[src/rtl/seq_pkg.sv]
// rtl/seq_pkg.sv - shared constants and helpers for the serial pattern detector
// Purpose : default widths, legal parameter ranges, and the clog2 helper used
//           to size the fill counter.
// Ports   : none (package)
package seq_pkg;

    localparam int PAT_W_DEF = 4;
    localparam int CNT_W_DEF = 8;
    localparam int PAT_W_MIN = 2;
    localparam int PAT_W_MAX = 16;
    localparam int CNT_W_MIN = 1;

    // Bits needed to hold values 0..v-1; never less than 1 so it can size a vector.
    function automatic int clog2(input int v);
        int r;
        int x;
        r = 0;
        x = v - 1;
        while (x > 0) begin
            r = r + 1;
            x = x >> 1;
        end
        if (r < 1) begin
            r = 1;
        end
        return r;
    endfunction

endpackage

[src/rtl/seq_detect_if.sv]
// rtl/seq_detect_if.sv - sample/load/status bundle of the serial pattern detector
// Purpose : groups the data, load and status signals of seq_detect.
// Ports   : en, in, load, pat_in[PAT_W], ovl_in, clr   (master -> slave)
//           match, match_cnt[CNT_W], armed             (slave -> master)
interface seq_detect_if
    import seq_pkg::*;
#(
    parameter int PAT_W = PAT_W_DEF,
    parameter int CNT_W = CNT_W_DEF
);

    logic             en;
    logic             in;
    logic             load;
    logic [PAT_W-1:0] pat_in;
    logic             ovl_in;
    logic             clr;
    logic             match;
    logic [CNT_W-1:0] match_cnt;
    logic             armed;

    modport master (
        output en, in, load, pat_in, ovl_in, clr,
        input  match, match_cnt, armed
    );

    modport slave (
        input  en, in, load, pat_in, ovl_in, clr,
        output match, match_cnt, armed
    );

endinterface

[src/rtl/seq_detect.sv]
// rtl/seq_detect.sv - serial bit-pattern detector with saturating match counter
// Purpose : shifts sampled bits into a history register and flags a match when
//           the last PAT_W samples equal the loaded pattern; supports
//           overlapping and non-overlapping matching.
// Ports   : clk        clock, rising edge
//           rstn       asynchronous active-low reset
//           bus.en     sample strobe          bus.in     serial data bit
//           bus.load   pattern/mode load      bus.pat_in pattern, MSB first in time
//           bus.ovl_in 1 = overlapping mode   bus.clr    clear match counter
//           bus.match  registered match pulse bus.match_cnt saturating match count
//           bus.armed  PAT_W valid bits held
module seq_detect
    import seq_pkg::*;
#(
    parameter int PAT_W = PAT_W_DEF,
    parameter int CNT_W = CNT_W_DEF
) (
    input  logic         clk,
    input  logic         rstn,
    seq_detect_if.slave  bus
);

    localparam int             FW        = clog2(PAT_W + 1);
    localparam logic [FW-1:0]  FILL_FULL = FW'(PAT_W);
    localparam logic [CNT_W-1:0] CNT_MAX = '1;

    if (PAT_W < PAT_W_MIN || PAT_W > PAT_W_MAX || CNT_W < CNT_W_MIN) begin : g_bad_param
        $error("seq_detect: illegal PAT_W/CNT_W");
    end

    logic [PAT_W-1:0] pat_q,  pat_d;
    logic             ovl_q,  ovl_d;
    logic [PAT_W-1:0] hist_q, hist_d;
    logic [FW-1:0]    fill_q, fill_d;
    logic [FW-1:0]    fill_inc;
    logic             match_q;
    logic [CNT_W-1:0] cnt_q;
    logic             hit;

    // Next-state: load wins over a sample and discards it.
    always_comb begin
        pat_d    = pat_q;
        ovl_d    = ovl_q;
        hist_d   = hist_q;
        fill_d   = fill_q;
        fill_inc = fill_q;
        hit      = 1'b0;
        if (bus.load) begin
            pat_d  = bus.pat_in;
            ovl_d  = bus.ovl_in;
            hist_d = '0;
            fill_d = '0;
        end else if (bus.en) begin
            hist_d   = {hist_q[PAT_W-2:0], bus.in};
            fill_inc = (fill_q == FILL_FULL) ? fill_q : fill_q + FW'(1);
            // Judge the match on the post-shift history so the pulse has no extra latency.
            hit      = (hist_d == pat_q) && (fill_inc == FILL_FULL);
            // Non-overlapping mode requires a fresh PAT_W bits before the next match.
            fill_d   = (hit && !ovl_q) ? '0 : fill_inc;
        end
    end

    always_ff @(posedge clk or negedge rstn) begin
        if (!rstn) begin
            pat_q   <= '0;
            ovl_q   <= 1'b1;
            hist_q  <= '0;
            fill_q  <= '0;
            match_q <= 1'b0;
        end else begin
            pat_q   <= pat_d;
            ovl_q   <= ovl_d;
            hist_q  <= hist_d;
            fill_q  <= fill_d;
            match_q <= hit;
        end
    end

    // Match counter: clear takes priority but still counts a same-cycle hit.
    always_ff @(posedge clk or negedge rstn) begin
        if (!rstn) begin
            cnt_q <= '0;
        end else if (bus.clr) begin
            cnt_q <= hit ? CNT_W'(1) : '0;
        end else if (hit && (cnt_q != CNT_MAX)) begin
            cnt_q <= cnt_q + CNT_W'(1);
        end
    end

    assign bus.match     = match_q;
    assign bus.match_cnt = cnt_q;
    assign bus.armed     = (fill_q == FILL_FULL);

endmodule

[src/flat_wrapper.sv]
// flat-port wrapper written by rule: the top's interface ports become plain ports
module seq_detect_flat import seq_pkg::*;
#(
    parameter int PAT_W = PAT_W_DEF,
    parameter int CNT_W = CNT_W_DEF
)
  (clk, rstn, bus_en, bus_in, bus_load, bus_pat_in, bus_ovl_in, bus_clr, bus_match, bus_match_cnt, bus_armed);
  seq_detect_if #(.PAT_W(PAT_W), .CNT_W(CNT_W)) bus_i ();
  input  logic clk;
  input  logic rstn;
  input wire logic [$bits(bus_i.en)-1:0] bus_en;
  input wire logic [$bits(bus_i.in)-1:0] bus_in;
  input wire logic [$bits(bus_i.load)-1:0] bus_load;
  input wire logic [$bits(bus_i.pat_in)-1:0] bus_pat_in;
  input wire logic [$bits(bus_i.ovl_in)-1:0] bus_ovl_in;
  input wire logic [$bits(bus_i.clr)-1:0] bus_clr;
  output wire logic [$bits(bus_i.match)-1:0] bus_match;
  output wire logic [$bits(bus_i.match_cnt)-1:0] bus_match_cnt;
  output wire logic [$bits(bus_i.armed)-1:0] bus_armed;
  assign bus_i.en = bus_en;
  assign bus_i.in = bus_in;
  assign bus_i.load = bus_load;
  assign bus_i.pat_in = bus_pat_in;
  assign bus_i.ovl_in = bus_ovl_in;
  assign bus_i.clr = bus_clr;
  assign bus_match = bus_i.match;
  assign bus_match_cnt = bus_i.match_cnt;
  assign bus_armed = bus_i.armed;
  seq_detect #(.PAT_W(PAT_W), .CNT_W(CNT_W)) u_core (.clk(clk), .rstn(rstn), .bus(bus_i));
endmodule
[config.mk]
export PLATFORM = ihp-sg13g2
export DESIGN_NAME = seq_detect_flat
export DESIGN_NICKNAME = d
export VERILOG_FILES = /design/src/rtl/seq_pkg.sv /design/src/rtl/seq_detect_if.sv /design/src/rtl/seq_detect.sv /design/src/flat_wrapper.sv
export SDC_FILE = /design/constraint.sdc
export NUM_CORES = 1
export LEC_CHECK = 0
export ABC_AREA = 1
export BUFFER_PORTS_ARGS = -buffer_cell sg13g2_buf_2
export CAP_MARGIN = 15
export CORE_MARGIN = 30
export CORE_UTILIZATION = 40
export DETAILED_ROUTE_END_ITERATION = 7
export GPL_TIMING_DRIVEN = 0
export HOLD_SLACK_MARGIN = 0.03
export PLACE_DENSITY_LB_ADDON = 0.05
export SLEW_MARGIN = 20
export SYNTH_ARGS = -nofsm -noshare
export SYNTH_HDL_FRONTEND = slang
export SYNTH_SLANG_ARGS = --single-unit
[constraint.sdc]
create_clock -name clk -period 1.2 [get_ports clk]
set_input_delay 0.12 -clock clk [delete_from_list [all_inputs] [get_ports clk]]
set_output_delay 0.12 -clock clk [all_outputs]
set_load 0.005 [all_outputs]
* Word-level counts from Yosys, hierarchy flattened
Index checks and enable logic that the tools add are counted.
** Cells by class
- Mux-type cells :: 11
- Add/sub/neg operators :: 2
- Eq/ne operators :: 4
- Reduce and logical (&&, ||, !) cells :: 6
** Operators by type and width (count)
- $mux W3 :: 6
- $mux W8 :: 2
- $add A8 B1 Y8 const B :: 1
- $ne A8 B8 Y1 const B :: 1
- $eq A3 B3 Y1 const B :: 2
- $eq A4 B4 Y1 :: 1
- $reduce_bool A2 Y1 :: 2
- $add A3 B1 Y3 const B :: 1
- $logic_and A1 B1 Y1 :: 3
- $mux W1 :: 3
- $logic_not A1 Y1 :: 1
** Storage, ports and cells
- Bits in registers :: 20
- Input port bits :: 11
- Output and inout port bits :: 10

* Longest topological paths before layout
Gate-level depths: netlist (run 1).
- Word-level depth :: 9
- Depth in mapped cells :: 9
- Gate-level depth less buffers :: 9

* Worst setup path before layout (run 1)
Ideal clock, no wire load.
- Path type :: register to register
- From :: reg u_core.cnt_q[0], in the netlist u_core.bus.match_cnt[0]
- To :: reg u_core.cnt_q[0], in the netlist u_core.bus.match_cnt[0]
- Clock period less this slack :: 0.982 ns
- Setup slack :: 0.218 ns
- Library setup time :: 0.119 ns
- Data arrival time :: 0.862 ns
- Stages on the path, launching flop included :: 8
- Buffers on the path :: 0
- Data required time :: 1.081 ns
- Cell sequence :: dfrbpq_1 nand3_1 nor3_2 nand4_1 nand2_2 nand2_2 nand2_1 nand2_1
** On the way
- Cells in the longest elaborated chain, start to end :: 3
- Elaborated cells between the ends (all ways) :: 6
** RTL lines
- from (decl) :: RTL line seq_detect.sv:37 : logic [CNT_W-1:0] cnt_q;
- from (signal assigned) :: RTL line seq_detect.sv:84 : cnt_q <= hit ? CNT_W'(1) : '0;
- from (signal assigned) :: RTL line seq_detect.sv:86 : cnt_q <= cnt_q + CNT_W'(1);
- $add A8 B1 Y8 or $ne A8 B8 Y1 (tied branches) :: RTL line seq_detect.sv:86, seq_detect.sv:85
- $mux W8 or $logic_and A1 B1 Y1 (tied branches) :: RTL line seq_detect.sv:85 : end else if (hit && (cnt_q != CNT_MAX)) begin
- $mux W8 or $reduce_bool A2 Y1 (tied branches)
Parallel ways exist; a longest one is shown, timed or not. The select of a mux whose other input is x is not followed.
A chain may end at the register's enable or synchronous reset.

* Final worst setup path (run 1)
- From :: reg u_core.fill_q[0]
- To :: reg u_core.cnt_q[0], in the netlist u_core.bus.match_cnt[0]
** On the way
- Cells in the longest elaborated chain, start to end :: 8
- Elaborated cells between the ends (all ways) :: 11
** RTL lines
- from (decl) :: RTL line seq_detect.sv:34 : logic [FW-1:0] fill_q, fill_d;
- from (signal assigned) :: RTL line seq_detect.sv:74 : fill_q <= fill_d;
- $add A3 B1 Y3 or $eq A3 B3 Y1 (tied branches) :: RTL line seq_detect.sv:55 : fill_inc = (fill_q == FILL_FULL) ? fill_q : fill_q + FW'(1);
- $mux W3 * :: RTL line seq_detect.sv:55
- $eq A3 B3 Y1 * :: RTL line seq_detect.sv:57 : hit = (hist_d == pat_q) && (fill_inc == FILL_FULL);
- $logic_and A1 B1 Y1 * :: RTL line seq_detect.sv:57
- $mux W1 * :: RTL line seq_detect.sv:53 : end else if (bus.en) begin
- $mux W1 * :: RTL line seq_detect.sv:48 : if (bus.load) begin
- named net u_core.hit :: RTL line seq_detect.sv:38 : logic hit;
- $mux W1 or $logic_and A1 B1 Y1 (tied branches) :: RTL line seq_detect.sv:84, seq_detect.sv:85
- $mux W8 or $reduce_bool A2 Y1 (tied branches)
Mark *: on every way through the listed nets, which the timed path passes. The rest lies on a longest branch.

==> results of run 1 <==
-- sequential cells by signal, summed over array words and instances, names as in the netlist --
| register | cells |
|---|---|
| u_core.bus.match | 1 |
| u_core.bus.match_cnt | 8 |
| u_core.pat_q | 4 |
| u_core.hist_q | 3 |
| u_core.fill_q | 3 |
| u_core.ovl_q | 1 |
-- final cells by class --
class | count | area [um^2] | share of cell area, %
repair buffers | 28 | 236 | 10.8
clock buffers | 5 | 45.4 | 2.08
multi-input cells | 84 | 780 | 35.7
inverters | 13 | 79.8 | 3.66
flip-flops and latches | 20 | 982 | 45.0
plain buffers | 2 | 59.9 | 2.74
-- worst paths after layout --
path,startpoint,cells after the start,to,slack (ns)
worst max-delay path,u_core.fill_q[0]$_DFFE_PN0P_,8,u_core.bus.match_cnt[0]$_DFFE_PN0P_,0.1
worst min-delay path,bus_ovl_in,2,u_core.ovl_q$_DFFE_PN1P_,0.05
worst max register to register,u_core.fill_q[0]$_DFFE_PN0P_,8,u_core.bus.match_cnt[0]$_DFFE_PN0P_,0.1
worst min register to register,u_core.hist_q[0]$_DFFE_PN0P_,2,u_core.hist_q[1]$_DFFE_PN0P_,0.31
max in group asynchronous,rstn,3,u_core.hist_q[2]$_DFFE_PN0P_,0.59
min in group asynchronous,rstn,2,u_core.bus.match_cnt[3]$_DFFE_PN0P_,0.31
-- kinds of logic after synthesis --
| group | after synthesis | share of synthesized area (%) |
|---|---|---|
| buf+inv | 15 | 7.35 |
| flops | 20 | 51.6 |
| compound gates | 10 | 4.78 |
| xor+xnor | 4 | 3.06 |
| simple gates | 66 | 29.4 |
| mux | 4 | 3.82 |
-- layer usage --
metal   up-vias  global-route usage, %
Metal4        0                      0
Metal5        -                      0
Metal2      376                   7.15
Metal3        4                   5.05
Metal1      470                      -
-- power by group through the flow --
| stage | clock (mW) | combinational [mW] | sequential [mW] |
|---|---|---|---|
| after floorplan | 0 | 0.0871 | 1.00 |
| after CTS | 0.230 | 0.134 | 0.997 |
| after global placement | 0 | 0.127 | 1.01 |
| final | 0.226 | 0.132 | 0.999 |
| after global routing | 0.250 | 0.147 | 1.00 |
| after detailed placement | 0 | 0.134 | 1.01 |
-- placed cells by master, fill, tap and decap left out, types with 2 or more instances in the layout --
| cell type | netlist | layout |
|---|---|---|
| sg13g2_buf_2 | 0 | 23 |
| sg13g2_nand3_1 | 10 | 10 |
| sg13g2_nand2_2 | 5 | 5 |
| sg13g2_nor2_1 | 11 | 11 |
| sg13g2_nor3_1 | 6 | 6 |
| sg13g2_nor2_2 | 2 | 2 |
| sg13g2_a21oi_1 | 5 | 5 |
| sg13g2_dfrbpq_1 | 20 | 19 |
| sg13g2_mux2_1 | 4 | 4 |
| sg13g2_o21ai_1 | 5 | 5 |
| sg13g2_xnor2_1 | 4 | 4 |
| sg13g2_inv_2 | 2 | 2 |
| sg13g2_nand2_1 | 27 | 27 |
| sg13g2_nor3_2 | 2 | 2 |
| sg13g2_inv_1 | 10 | 10 |
| sg13g2_buf_1 | 0 | 10 |
-- repair_timing --
| item | 4_1_cts | 5_1_grt |
|---|---|---|
| setup endpoints to repair | 3 | 7 |
| gates resized for setup | 0 | 1 |
| pin swaps | 2 | 3 |
| hold buffers | 0 | 0 |
| setup buffers | 1 | 4 |
-- worst max-delay path, delay by kind of cell, from the launching register on --
kind / cells / cell delay [ns]
buf+inv: 1 / 0.12
flops: 1 / 0.24
simple gates: 7 / 0.64
-- through the flow --
step | TNS [ns] | util (%) | area (um^2)
2_1_floorplan | 0 | - | 1900
3_3_place_gp | 0 | 44.2 | 2060
3_5_place_dp | 0 | 44.9 | 2100
4_1_cts | 0 | 46.1 | 2150
5_1_grt | -0.00243 | 46.7 | 2180
6_report | 0 | 46.7 | 2180
==> metrics.md, run 1 <==
| Metric | Value |
|---|---|
| Type of destination of the critical path | `register` |
| Critical path type | `reg -> reg` |
| Detailed-route DRC error count | `0` |
| Synth warn | `1` |
| Number of cells in the finished layout apart from fillers | `152` |
| Leading cell types by total area after synthesis | `sg13g2_dfrbpq_1 (52%), sg13g2_nand2_1 (10%), sg13g2_nand3_1 (4.8%)` |
| Top-count cell post-synth | `sg13g2_nand2_1` |
| Most Frequent Cell on Critical Path | `sg13g2_nand2_2` |
| Final hold violation count | `0` |
| Max H-tree Level | `2` |
| Critical Path Max Stage Delay | `0.24 ns` |
| NumNets Final | `165` |
| Prevailing post-synth register cell | `sg13g2_dfrbpq_1` |
| Die Width | `129 um` |
| Part of the total power dissipated in combinational logic | `9.7%` |
| LEAKAGE | `166 nW` |
| Max-fanout violation count | `0` |
| Leading area contributor after synthesis | `sg13g2_dfrbpq_1` |
| Total number of vias | `850` |
| Post-synthesis cell type count | `20` |
| Final weighted congestion of routability-driven global placement | `0.478` |
| Final clock period utilization by the worst path | `92.0%` |
| Area fraction of the dominant cell type after synthesis | `51.6%` |
| Clock tree from TritonCTS | `built` |
| Maximum fanout count along the critical path | `5` |
| Netlist area before placement | `1900 um^2` |
| Data arrival, critical path | `1.19 ns` |
| Cell at the root of the clock tree | `sg13g2_buf_2` |
| Number of violations of the max-capacitance limit | `0` |
| Pin count of the biggest net entering global routing | `9` |
| Per-instance average area after synthesis | `16.0 um^2` |
| Worst Setup Slack, final | `0.0961 ns` |
| Number of buffers added by the clock tree synthesis step | `5` |
| Maximum vdd drop | `5.11 mV` |
| Leading cell types by count after synthesis | `sg13g2_nand2_1 (27), sg13g2_dfrbpq_1 (20), sg13g2_nor2_1 (11)` |
| Worst hold-check path type | `in -> reg` |
| Per-cell via count in the routed design | `5.59` |
| Number of global-route vias before repair | `845` |
| Worst setup slack after placement | `0.00735 ns` |
| Synthesis-to-finish area growth | `14.9%` |
| IO buf count | `18` |
| Count of fill cells added during filler insertion | `277` |
| DR top layer | `Metal4` |
| Routed WL per cell | `22.5 um` |
| Max stage delay cell, worst path | `sg13g2_dfrbpq_1` |
| DRC marker count from the first detailed-route iteration | `39` |
| Sequential cell area fraction in the yosys report | `51.6%` |
| Highest Clock Rate | `906 MHz` |
| Register share of total power | `73.6%` |
| Power Density | `622 nW/um^2` |
| Instance count of the mapped netlist | `119` |
| Number of placed instances, taps included | `142` |
| Net Sw Frac | `18.2%` |
| Net Sw Power | `247 uW` |
| Number of max-slew violations in the final report | `0` |
| Number of top-level design ports | `21` |
| Remaining antenna violation count | `0` |
| Total routing usage reported by global routing | `2.99%` |
| Later-pin clock latency in the skew report | `0.19 ns` |
| Minimum period implied by the final worst setup slack | `1.10 ns` |
| Number of antenna cells inserted | `0` |
| Worst setup SP type | `register` |
| First-pass GRT wire length | `5160 um` |
| Required arrival time at the worst endpoint | `1.29 ns` |
| Metal2 Routed Length | `1810 um` |
| TritonCTS Sinks | `20` |
| Buffer levels on the longest clock path | `2` |
| Power after layout | `1.36 mW` |
| Final Skew | `0.00324 ns` |
| Gr ovfl total | `0` |
| Status | `completed` |
| Number of nets produced by synthesis | `130` |
| Number of register bits inferred by synthesis | `20` |
| Part of the total power dissipated in the clock network | `16.6%` |
| Worst slew margin relative to its limit | `90.7%` |
| Iteration count of the initial detailed-routing pass | `4` |
| Final routed wirelength across all metal layers | `3420 um` |
| Metal4 WL post-DR | `31 um` |
| Cell-by-cell listing of the critical path | `nand3_1 -> nand2_2 -> nand2_2 -> nor3_2 -> nand2_2 -> buf_1 -> nand3_1 -> nand2_1` |
| Setup Viol. Count Final | `0` |
| Core outline area | `4670 um^2` |
| Fraction of final layout cells with drive strength greater than 1 | `25.0%` |
| Internal power | `1.11 mW` |
| Core Rows | `18` |
| Die Span Y | `129 um` |
| Antenna violations before repair | `0` |
| Measured slew at the worst slew-check pin | `0.234 ns` |
| Placed wire-length estimate | `2640 um` |
| Initial core utilization | `40.7%` |
| Inserted tap cell count | `0` |
| Reg clk slew, reported paths | `0.06 ns` |
| DR WL Metal3 | `1580 um` |
| Worst hold slack after final layout | `0.0533 ns` |
| Die Footprint | `16600 um^2` |
No activity file was read; power rests on OpenSTA's default activity.
==> inputs of run 2 (changes only) <==
--- a/config.mk
+++ b/config.mk
@@ -14,6 +14,7 @@
 export GPL_TIMING_DRIVEN = 0
 export HOLD_SLACK_MARGIN = 0.03
 export PLACE_DENSITY_LB_ADDON = 0.05
+export REMOVE_ABC_BUFFERS = 1
 export SLEW_MARGIN = 20
 export SYNTH_ARGS = -nofsm -noshare
 export SYNTH_HDL_FRONTEND = slang
==> metrics.md, run 2 (same netlist as run 1, synthesis figures left out) <==
| Metric | Value |
|---|---|
| Status | `completed` |
| Power Density | `617 nW/um^2 (-0.69%)` |
| Total number of vias | `862 (+1.4%)` |
| Core outline area | `4670 um^2 (unchanged)` |
| Iteration count of the initial detailed-routing pass | `3 (-1)` |
| Gr ovfl total | `0 (unchanged)` |
| Die Footprint | `16600 um^2 (unchanged)` |
| Maximum fanout count along the critical path | `6 (+1)` |
| Part of the total power dissipated in combinational logic | `9.3% (-0.4 points)` |
| Number of top-level design ports | `21 (unchanged)` |
| Per-cell via count in the routed design | `5.49 (-1.8%)` |
| Global routing Metal4 resource utilization | `0% (unchanged)` |
| Cell family with most CP delay | `simple AND/OR/NAND/NOR gates` |
| Pin count of the biggest net entering global routing | `9 (unchanged)` |
| Max H-tree Level | `2 (unchanged)` |
| Cell-by-cell listing of the critical path | `inv_4 -> nand3_1 -> nand2_2 -> nand2_2 -> nor3_2 -> nand2_2 -> buf_2 -> nand3_1 -> nand2_1` |
| Number of global-route vias before repair | `879 (+4.0%)` |
| Critical path type | `reg -> reg` |
| Routed WL per cell | `21.8 um (-3.1%)` |
| Inserted tap cell count | `0 (unchanged)` |
| Highest Clock Rate | `906 MHz (about the same)` |
| Antenna violations before repair | `0 (unchanged)` |
| Number of antenna cells inserted | `0 (unchanged)` |
| Net Sw Power | `243 uW (-1.5%)` |
| Buffer levels on the longest clock path | `2 (unchanged)` |
| Startpoint of the most critical register-to-register path | `u_core.fill_q[2]$_DFFE_PN0P_` |
| Required arrival time at the worst endpoint | `1.28 ns (about the same)` |
| Worst hold start | `bus_in` |
| Setup Viol. Count Final | `0 (unchanged)` |
| Cell at the root of the clock tree | `sg13g2_buf_2` |
| Clock tree from TritonCTS | `built` |
| Number of placed instances, taps included | `142 (unchanged)` |
| Internal power | `1.11 mW (+0.20%)` |
| Measured slew at the worst slew-check pin | `0.235 ns (+0.000904 ns)` |
| Later-pin clock latency in the skew report | `0.19 ns (about the same)` |
| Net Sw Frac | `17.9% (-0.25 points)` |
| R2R setup slack | `0.1 ns (about the same)` |
| Cell depth of the worst min-delay path | `3 (+1)` |
| Global routing Metal2 resource utilization | `6.72% (-0.43 points)` |
| Aggregate negative setup slack | `0 ns (unchanged)` |
| Bufs and invs on worst path | `2 (+1)` |
| Remaining antenna violation count | `0 (unchanged)` |
| IO buf count | `20 (+2)` |
| NumNets Final | `170 (+3.0%)` |
| Commonest non-fill, non-tap cells in the layout | `sg13g2_nand2_1 (27), sg13g2_buf_2 (26), sg13g2_dfrbpq_1 (15)` |
| Final Skew | `0.00634 ns (+0.00310 ns)` |
| Detailed-route DRC error count | `0 (unchanged)` |
| Number of cells in the finished layout apart from fillers | `157 (+3.3%)` |
| Number of flip-flops under the largest register name | `8 (unchanged)` |
| Number of buffers added by the clock tree synthesis step | `5 (unchanged)` |
| Final routed wirelength across all metal layers | `3420 um (+0.12%)` |
| LEAKAGE | `162 nW (-2.0%)` |
| Fraction of final layout cells with drive strength greater than 1 | `27.4% (+2.4 points)` |
| Worst setup SP type | `register` |
| Type of destination of the critical path | `register` |
| Placed wire-length estimate | `2580 um (-2.5%)` |
| Worst slew margin relative to its limit | `90.6% (about the same)` |
| Synthesis-to-finish area growth | `15.6%` |
| Worst hold-check path type | `in -> reg` |
| Max stage delay cell, worst path | `sg13g2_dfrbpq_2` |
| Minimum period implied by the final worst setup slack | `1.10 ns (+0.00000740 ns)` |
| Maximum vdd drop | `9.64 mV (+89%)` |
| Number of max-slew violations in the final report | `0 (unchanged)` |
| Total routing usage reported by global routing | `2.97% (-0.019 points)` |
| Data arrival, critical path | `1.18 ns (about the same)` |
| Most common cell after layout, fill and taps aside | `sg13g2_nand2_1` |
| Die Width | `129 um (unchanged)` |
| Reg2Reg Capture Point | `u_core.bus.match_cnt[1]$_DFFE_PN0P_` |
| Reg clk slew, reported paths | `0.06 ns (about the same)` |
| Final weighted congestion of routability-driven global placement | `0.502 (+5.1%)` |
| Logic depth of the worst register-to-register path | `9 (+1)` |
| Max-fanout violation count | `0 (unchanged)` |
| TritonCTS Sinks | `20 (unchanged)` |
| Layer carrying the most global-route usage | `Metal2` |
| Final clock period utilization by the worst path | `92.0% (about the same)` |
| Final hold violation count | `0 (unchanged)` |
| Number of violations of the max-capacitance limit | `0 (unchanged)` |
| Worst hold path endpoint | `u_core.hist_q[0]$_DFFE_PN0P_` |
| First-pass GRT wire length | `5210 um (+1.1%)` |
| Register share of total power | `74.2% (+0.6 points)` |
| Critical Path Max Stage Delay | `0.22 ns (-0.02 ns)` |
| Grt Metal3 use | `5.32% (+0.26 points)` |
| Initial core utilization | `40.7% (unchanged)` |
| Part of the total power dissipated in the clock network | `16.5% (about the same)` |
| Most Frequent Cell on Critical Path | `sg13g2_nand2_2` |
| Worst hold slack after final layout | `0.106 ns (+0.0525 ns)` |
| Die Span Y | `129 um (unchanged)` |
| Power after layout | `1.36 mW (-0.11%)` |
| Core Rows | `18 (unchanged)` |
| DRC marker count from the first detailed-route iteration | `20 (-49%)` |
==> run 2: cell types whose count changed in the layout (fill, tap and decap cells not counted), sizes merged <==
| cell | before | now |
|---|---|---|
| dlygate4sd3 | 0 | 1 |
| buf | 35 | 39 |
==> run 2: per-layer routing <==
layer	wire length (um)	vias up
Metal2	1710	386
Metal1	-	476
Metal3	1710	0
Metal5	0	-
Metal4	0	0
==> run 2: worst max-delay path by stage <==
stage                                                   start                             endpoint  slack, ns  depth (start not counted)
after floorplan           u_core.bus.match_cnt[0]$_DFFE_PN0P_  u_core.bus.match_cnt[0]$_DFFE_PN0P_       0.22                          7
after global placement           u_core.fill_q[0]$_DFFE_PN0P_  u_core.bus.match_cnt[2]$_DFFE_PN0P_       0.02                          8
after detailed placement  u_core.bus.match_cnt[0]$_DFFE_PN0P_  u_core.bus.match_cnt[1]$_DFFE_PN0P_      0.005                          7
after CTS                        u_core.fill_q[0]$_DFFE_PN0P_  u_core.bus.match_cnt[2]$_DFFE_PN0P_       0.01                          8
after global routing      u_core.bus.match_cnt[0]$_DFFE_PN0P_  u_core.bus.match_cnt[1]$_DFFE_PN0P_      -0.03                          7
final                            u_core.fill_q[2]$_DFFE_PN0P_  u_core.bus.match_cnt[1]$_DFFE_PN0P_        0.1                          9
==> run 2: layout make-up <==
class / count / area [um^2]
fill: 285 / 2470
sequential: 20 / 989
multi-input combinational: 84 / 780
timing repair buffer: 35 / 301
inverter: 13 / 79.8
clock buffer: 5 / 45.4
==> run 2: what timing repair did <==
item                                   in CTS  in global routing
resized for setup                           0                  6
pin swaps                                   2                  5
endpoints found under the hold margin       0                  1
setup buffers                               1                  8
hold buffers                                0                  1
setup endpoints to repair                   7                  8
gates cloned                                0                  0
==> run 2: power by group through the flow <==
stage | Combinational (mW) | Clock, mW | Sequential, mW
after floorplan | 0.0756 | 0 | 1.00
after global placement | 0.121 | 0 | 1.01
after detailed placement | 0.124 | 0 | 1.01
after CTS | 0.126 | 0.232 | 0.998
after global routing | 0.142 | 0.254 | 1.01
final | 0.126 | 0.224 | 1.01
==> run 2: worst reg2reg max path: cells and delay by family (launching register included) <==
family	cells	stage delay (ns)
AND/OR/NAND/NOR	7	0.62
buffers and inverters	2	0.15
flip-flops	1	0.22
==> run 2: through the flow <==
step | utilization, % | setup slack [ns] | area [um^2]
after detailed placement | 44.1 | 0.00479 | 2060
after CTS | 45.2 | 0.00989 | 2110
after global placement | 43.3 | 0.0206 | 2020
after floorplan | - | 0.218 | 1840
final | 47.0 | 0.0960 | 2200
after global routing | 47.0 | -0.0277 | 2200
==> inputs of run 3 (changes only) <==
--- a/config.mk
+++ b/config.mk
@@ -8,13 +8,14 @@
 export ABC_AREA = 1
 export BUFFER_PORTS_ARGS = -buffer_cell sg13g2_buf_2
 export CAP_MARGIN = 15
-export CORE_MARGIN = 30
-export CORE_UTILIZATION = 40
+export CORE_AREA = 30 30 93 96
 export DETAILED_ROUTE_END_ITERATION = 7
+export DIE_AREA = 0 0 123 126
 export GPL_TIMING_DRIVEN = 0
 export HOLD_SLACK_MARGIN = 0.03
 export PLACE_DENSITY_LB_ADDON = 0.05
 export REMOVE_ABC_BUFFERS = 1
+export SETUP_SLACK_MARGIN = 0.1
 export SLEW_MARGIN = 20
 export SYNTH_ARGS = -nofsm -noshare
 export SYNTH_HDL_FRONTEND = slang
==> metrics.md, run 3 (same netlist as run 1, synthesis figures left out) <==
| Metric | Value |
|---|---|
| Status | `completed` |
| Number of top-level design ports | `21 (unchanged)` |
| First-pass GRT wire length | `5570 um (+6.9%)` |
| Reg clk slew, reported paths | `0.06 ns (about the same)` |
| Measured slew at the worst slew-check pin | `0.246 ns (+0.0104 ns)` |
| Global routing Metal2 resource utilization | `8.49% (+1.8 points)` |
| Max H-tree Level | `2 (unchanged)` |
| Final Skew | `0.00403 ns (-0.00231 ns)` |
| Number of antenna cells inserted | `0 (unchanged)` |
| DR WL Metal3 | `1570 um (-8.3%)` |
| Max-fanout violation count | `0 (unchanged)` |
| Maximum vdd drop | `3.76 mV (-61%)` |
| Minimum period implied by the final worst setup slack | `1.05 ns (-0.0512 ns)` |
| Highest Clock Rate | `950 MHz (+4.9%)` |
| Critical Path Max Stage Delay | `0.20 ns (-0.02 ns)` |
| Cell at the root of the clock tree | `sg13g2_buf_2` |
| Number of flip-flops under the largest register name | `8 (unchanged)` |
| Logic depth of the worst register-to-register path | `7 (-2)` |
| Worst slew margin relative to its limit | `90.2% (-0.41 points)` |
| Gr ovfl total | `0 (unchanged)` |
| Maximum fanout count along the critical path | `5 (-1)` |
| IO buf count | `20 (unchanged)` |
| Worst hold-check path type | `in -> reg` |
| Metal4 WL post-DR | `73 um (+73 um)` |
| Synthesis-to-finish area growth | `18.7%` |
| Metal2 Routed Length | `2080 um (+22%)` |
| Final weighted congestion of routability-driven global placement | `0.494 (-1.7%)` |
| Iteration count of the initial detailed-routing pass | `3 (unchanged)` |
| Clock tree from TritonCTS | `built` |
| Number of max-slew violations in the final report | `0 (unchanged)` |
| LEAKAGE | `119 nW (-27%)` |
| Number of violations of the max-capacitance limit | `0 (unchanged)` |
| Setup repair after global routing missed its margin | `true` |
| Die Span Y | `126 um (-2.3%)` |
| Remaining antenna violation count | `0 (unchanged)` |
| Most Frequent Cell on Critical Path | `sg13g2_nand3_1` |
| Placed wire-length estimate | `2800 um (+8.7%)` |
| Worst Setup Slack, final | `0.147 ns (+0.0512 ns)` |
| Power Density | `608 nW/um^2 (-1.5%)` |
| Buffer levels on the longest clock path | `2 (unchanged)` |
| Critical path type | `reg -> reg` |
| Core outline area | `4010 um^2 (-14%)` |
| Number of buffers added by the clock tree synthesis step | `5 (unchanged)` |
| Later-pin clock latency in the skew report | `0.19 ns (about the same)` |
| Worst setup slack after placement | `0.00251 ns (-0.00228 ns)` |
| Global routing Metal4 resource utilization | `0.179% (+0.18 points)` |
| Total routing usage reported by global routing | `3.30% (+0.32 points)` |
| Worst setup SP type | `register` |
| Final routed wirelength across all metal layers | `3730 um (+8.8%)` |
| Number of global-route vias before repair | `873 (-0.68%)` |
| Detailed-route DRC error count | `0 (unchanged)` |
| Initial core utilization | `47.4% (+6.7 points)` |
| Pin count of the biggest net entering global routing | `9 (unchanged)` |
| Layer carrying the most global-route usage | `Metal2` |
| TritonCTS Sinks | `20 (unchanged)` |
| Antenna violations before repair | `0 (unchanged)` |
| Inserted tap cell count | `0 (unchanged)` |
| Grt Metal3 use | `5.00% (-0.32 points)` |
| Data arrival, critical path | `1.13 ns (-0.05 ns)` |
| Cell depth of the worst min-delay path | `2 (-1)` |
| Setup Viol. Count Final | `0 (unchanged)` |
| Power after layout | `1.37 mW (+1.1%)` |
| Routed WL per cell | `22.7 um (+4.2%)` |
| Commonest non-fill, non-tap cells in the layout | `sg13g2_nand2_1 (26), sg13g2_buf_2 (26), sg13g2_buf_1 (20)` |
| Fraction of final layout cells with drive strength greater than 1 | `28.0% (+0.66 points)` |
| Type of destination of the critical path | `register` |
| Cell-by-cell listing of the critical path | `nand3_1 -> nor3_2 -> nand4_1 -> nand2_2 -> buf_2 -> nand3_1 -> nand2_1` |
| Max stage delay cell, worst path | `sg13g2_dfrbpq_2` |
| NumNets Final | `177 (+4.1%)` |
| Die Footprint | `15500 um^2 (-6.7%)` |
| Per-cell via count in the routed design | `5.52 (+0.51%)` |
| Final clock period utilization by the worst path | `87.7% (-4.3 points)` |
| Final hold violation count | `0 (unchanged)` |
| Core Rows | `17 (-1)` |
| Aggregate negative setup slack | `0 ns (unchanged)` |
| DRC marker count from the first detailed-route iteration | `41 (+110%)` |
| Die Width | `123 um (-4.6%)` |
| Required arrival time at the worst endpoint | `1.28 ns (about the same)` |
| Total number of vias | `905 (+5.0%)` |
[run 3: changes by cell type in the layout (fill, tap and decap cells not counted)]
cell	delta
sg13g2_dfrbpq_2	+1
sg13g2_dfrbpq_1	-1
sg13g2_nand2_1	-1
sg13g2_buf_1	+7
sg13g2_nand2_2	+1
sg13g2_nor2_2	+1
sg13g2_nor2_1	-1
[run 3: metrics by stage]
step                      instances  util [%]  hold slack, ns  cell area [um^2]
final                           164      56.2           0.114              2260
after global placement          137      50.4           0.252              2020
after floorplan                 117         -           0.176              1840
after detailed placement        142      51.3           0.260              2060
after global routing            164      56.2          0.0938              2260
after CTS                       156      54.3          0.0416              2180
[run 3: layout make-up]
class	instances	area [um^2]
flip-flops and latches	20	991
repair buffers	42	352
fillers	231	1750
inverters	13	79.8
multi-input cells	84	787
clock buffers	5	45.4
[run 3: final timing paths]
kind | start | to | slack, ns
min reg2reg | u_core.bus.match_cnt[7]$_DFFE_PN0P_ | u_core.bus.match_cnt[7]$_DFFE_PN0P_ | 0.31
max in group asynchronous | rstn | u_core.bus.match$_DFF_PN0_ | 0.79
max | u_core.bus.match_cnt[1]$_DFFE_PN0P_ | u_core.bus.match_cnt[0]$_DFFE_PN0P_ | 0.15
min in group asynchronous | rstn | u_core.bus.match_cnt[1]$_DFFE_PN0P_ | 0.27
max reg2reg | u_core.bus.match_cnt[1]$_DFFE_PN0P_ | u_core.bus.match_cnt[0]$_DFFE_PN0P_ | 0.15
min | bus_pat_in[1] | u_core.pat_q[1]$_DFFE_PN0P_ | 0.11
[run 3: worst max-delay path, delay by kind of cell, from the launching register on]
family        cells  cell delay, ns
flops             1            0.20
simple gates      6            0.62
buf+inv           1            0.11
[run 3: repair_timing]
item                       CTS  global route
setup endpoints to repair    7             8
pin swaps                    5             5
hold buffers                 0             1
setup buffers                9             7
resized for setup            3             5
hold endpoints to repair     0             1
[run 3: power by group]
part | switching, mW | internal, mW
Sequential | 0.0302 | 0.969
Combinational | 0.0780 | 0.0669
Clock | 0.144 | 0.0831
Total | 0.252 | 1.12
[run 3: per-layer routing]
metal   up-vias  share of wire, %
Metal1      492                 -
Metal2      401                56
Metal3       12                42
Metal4        0               2.0
Metal5        -                 0
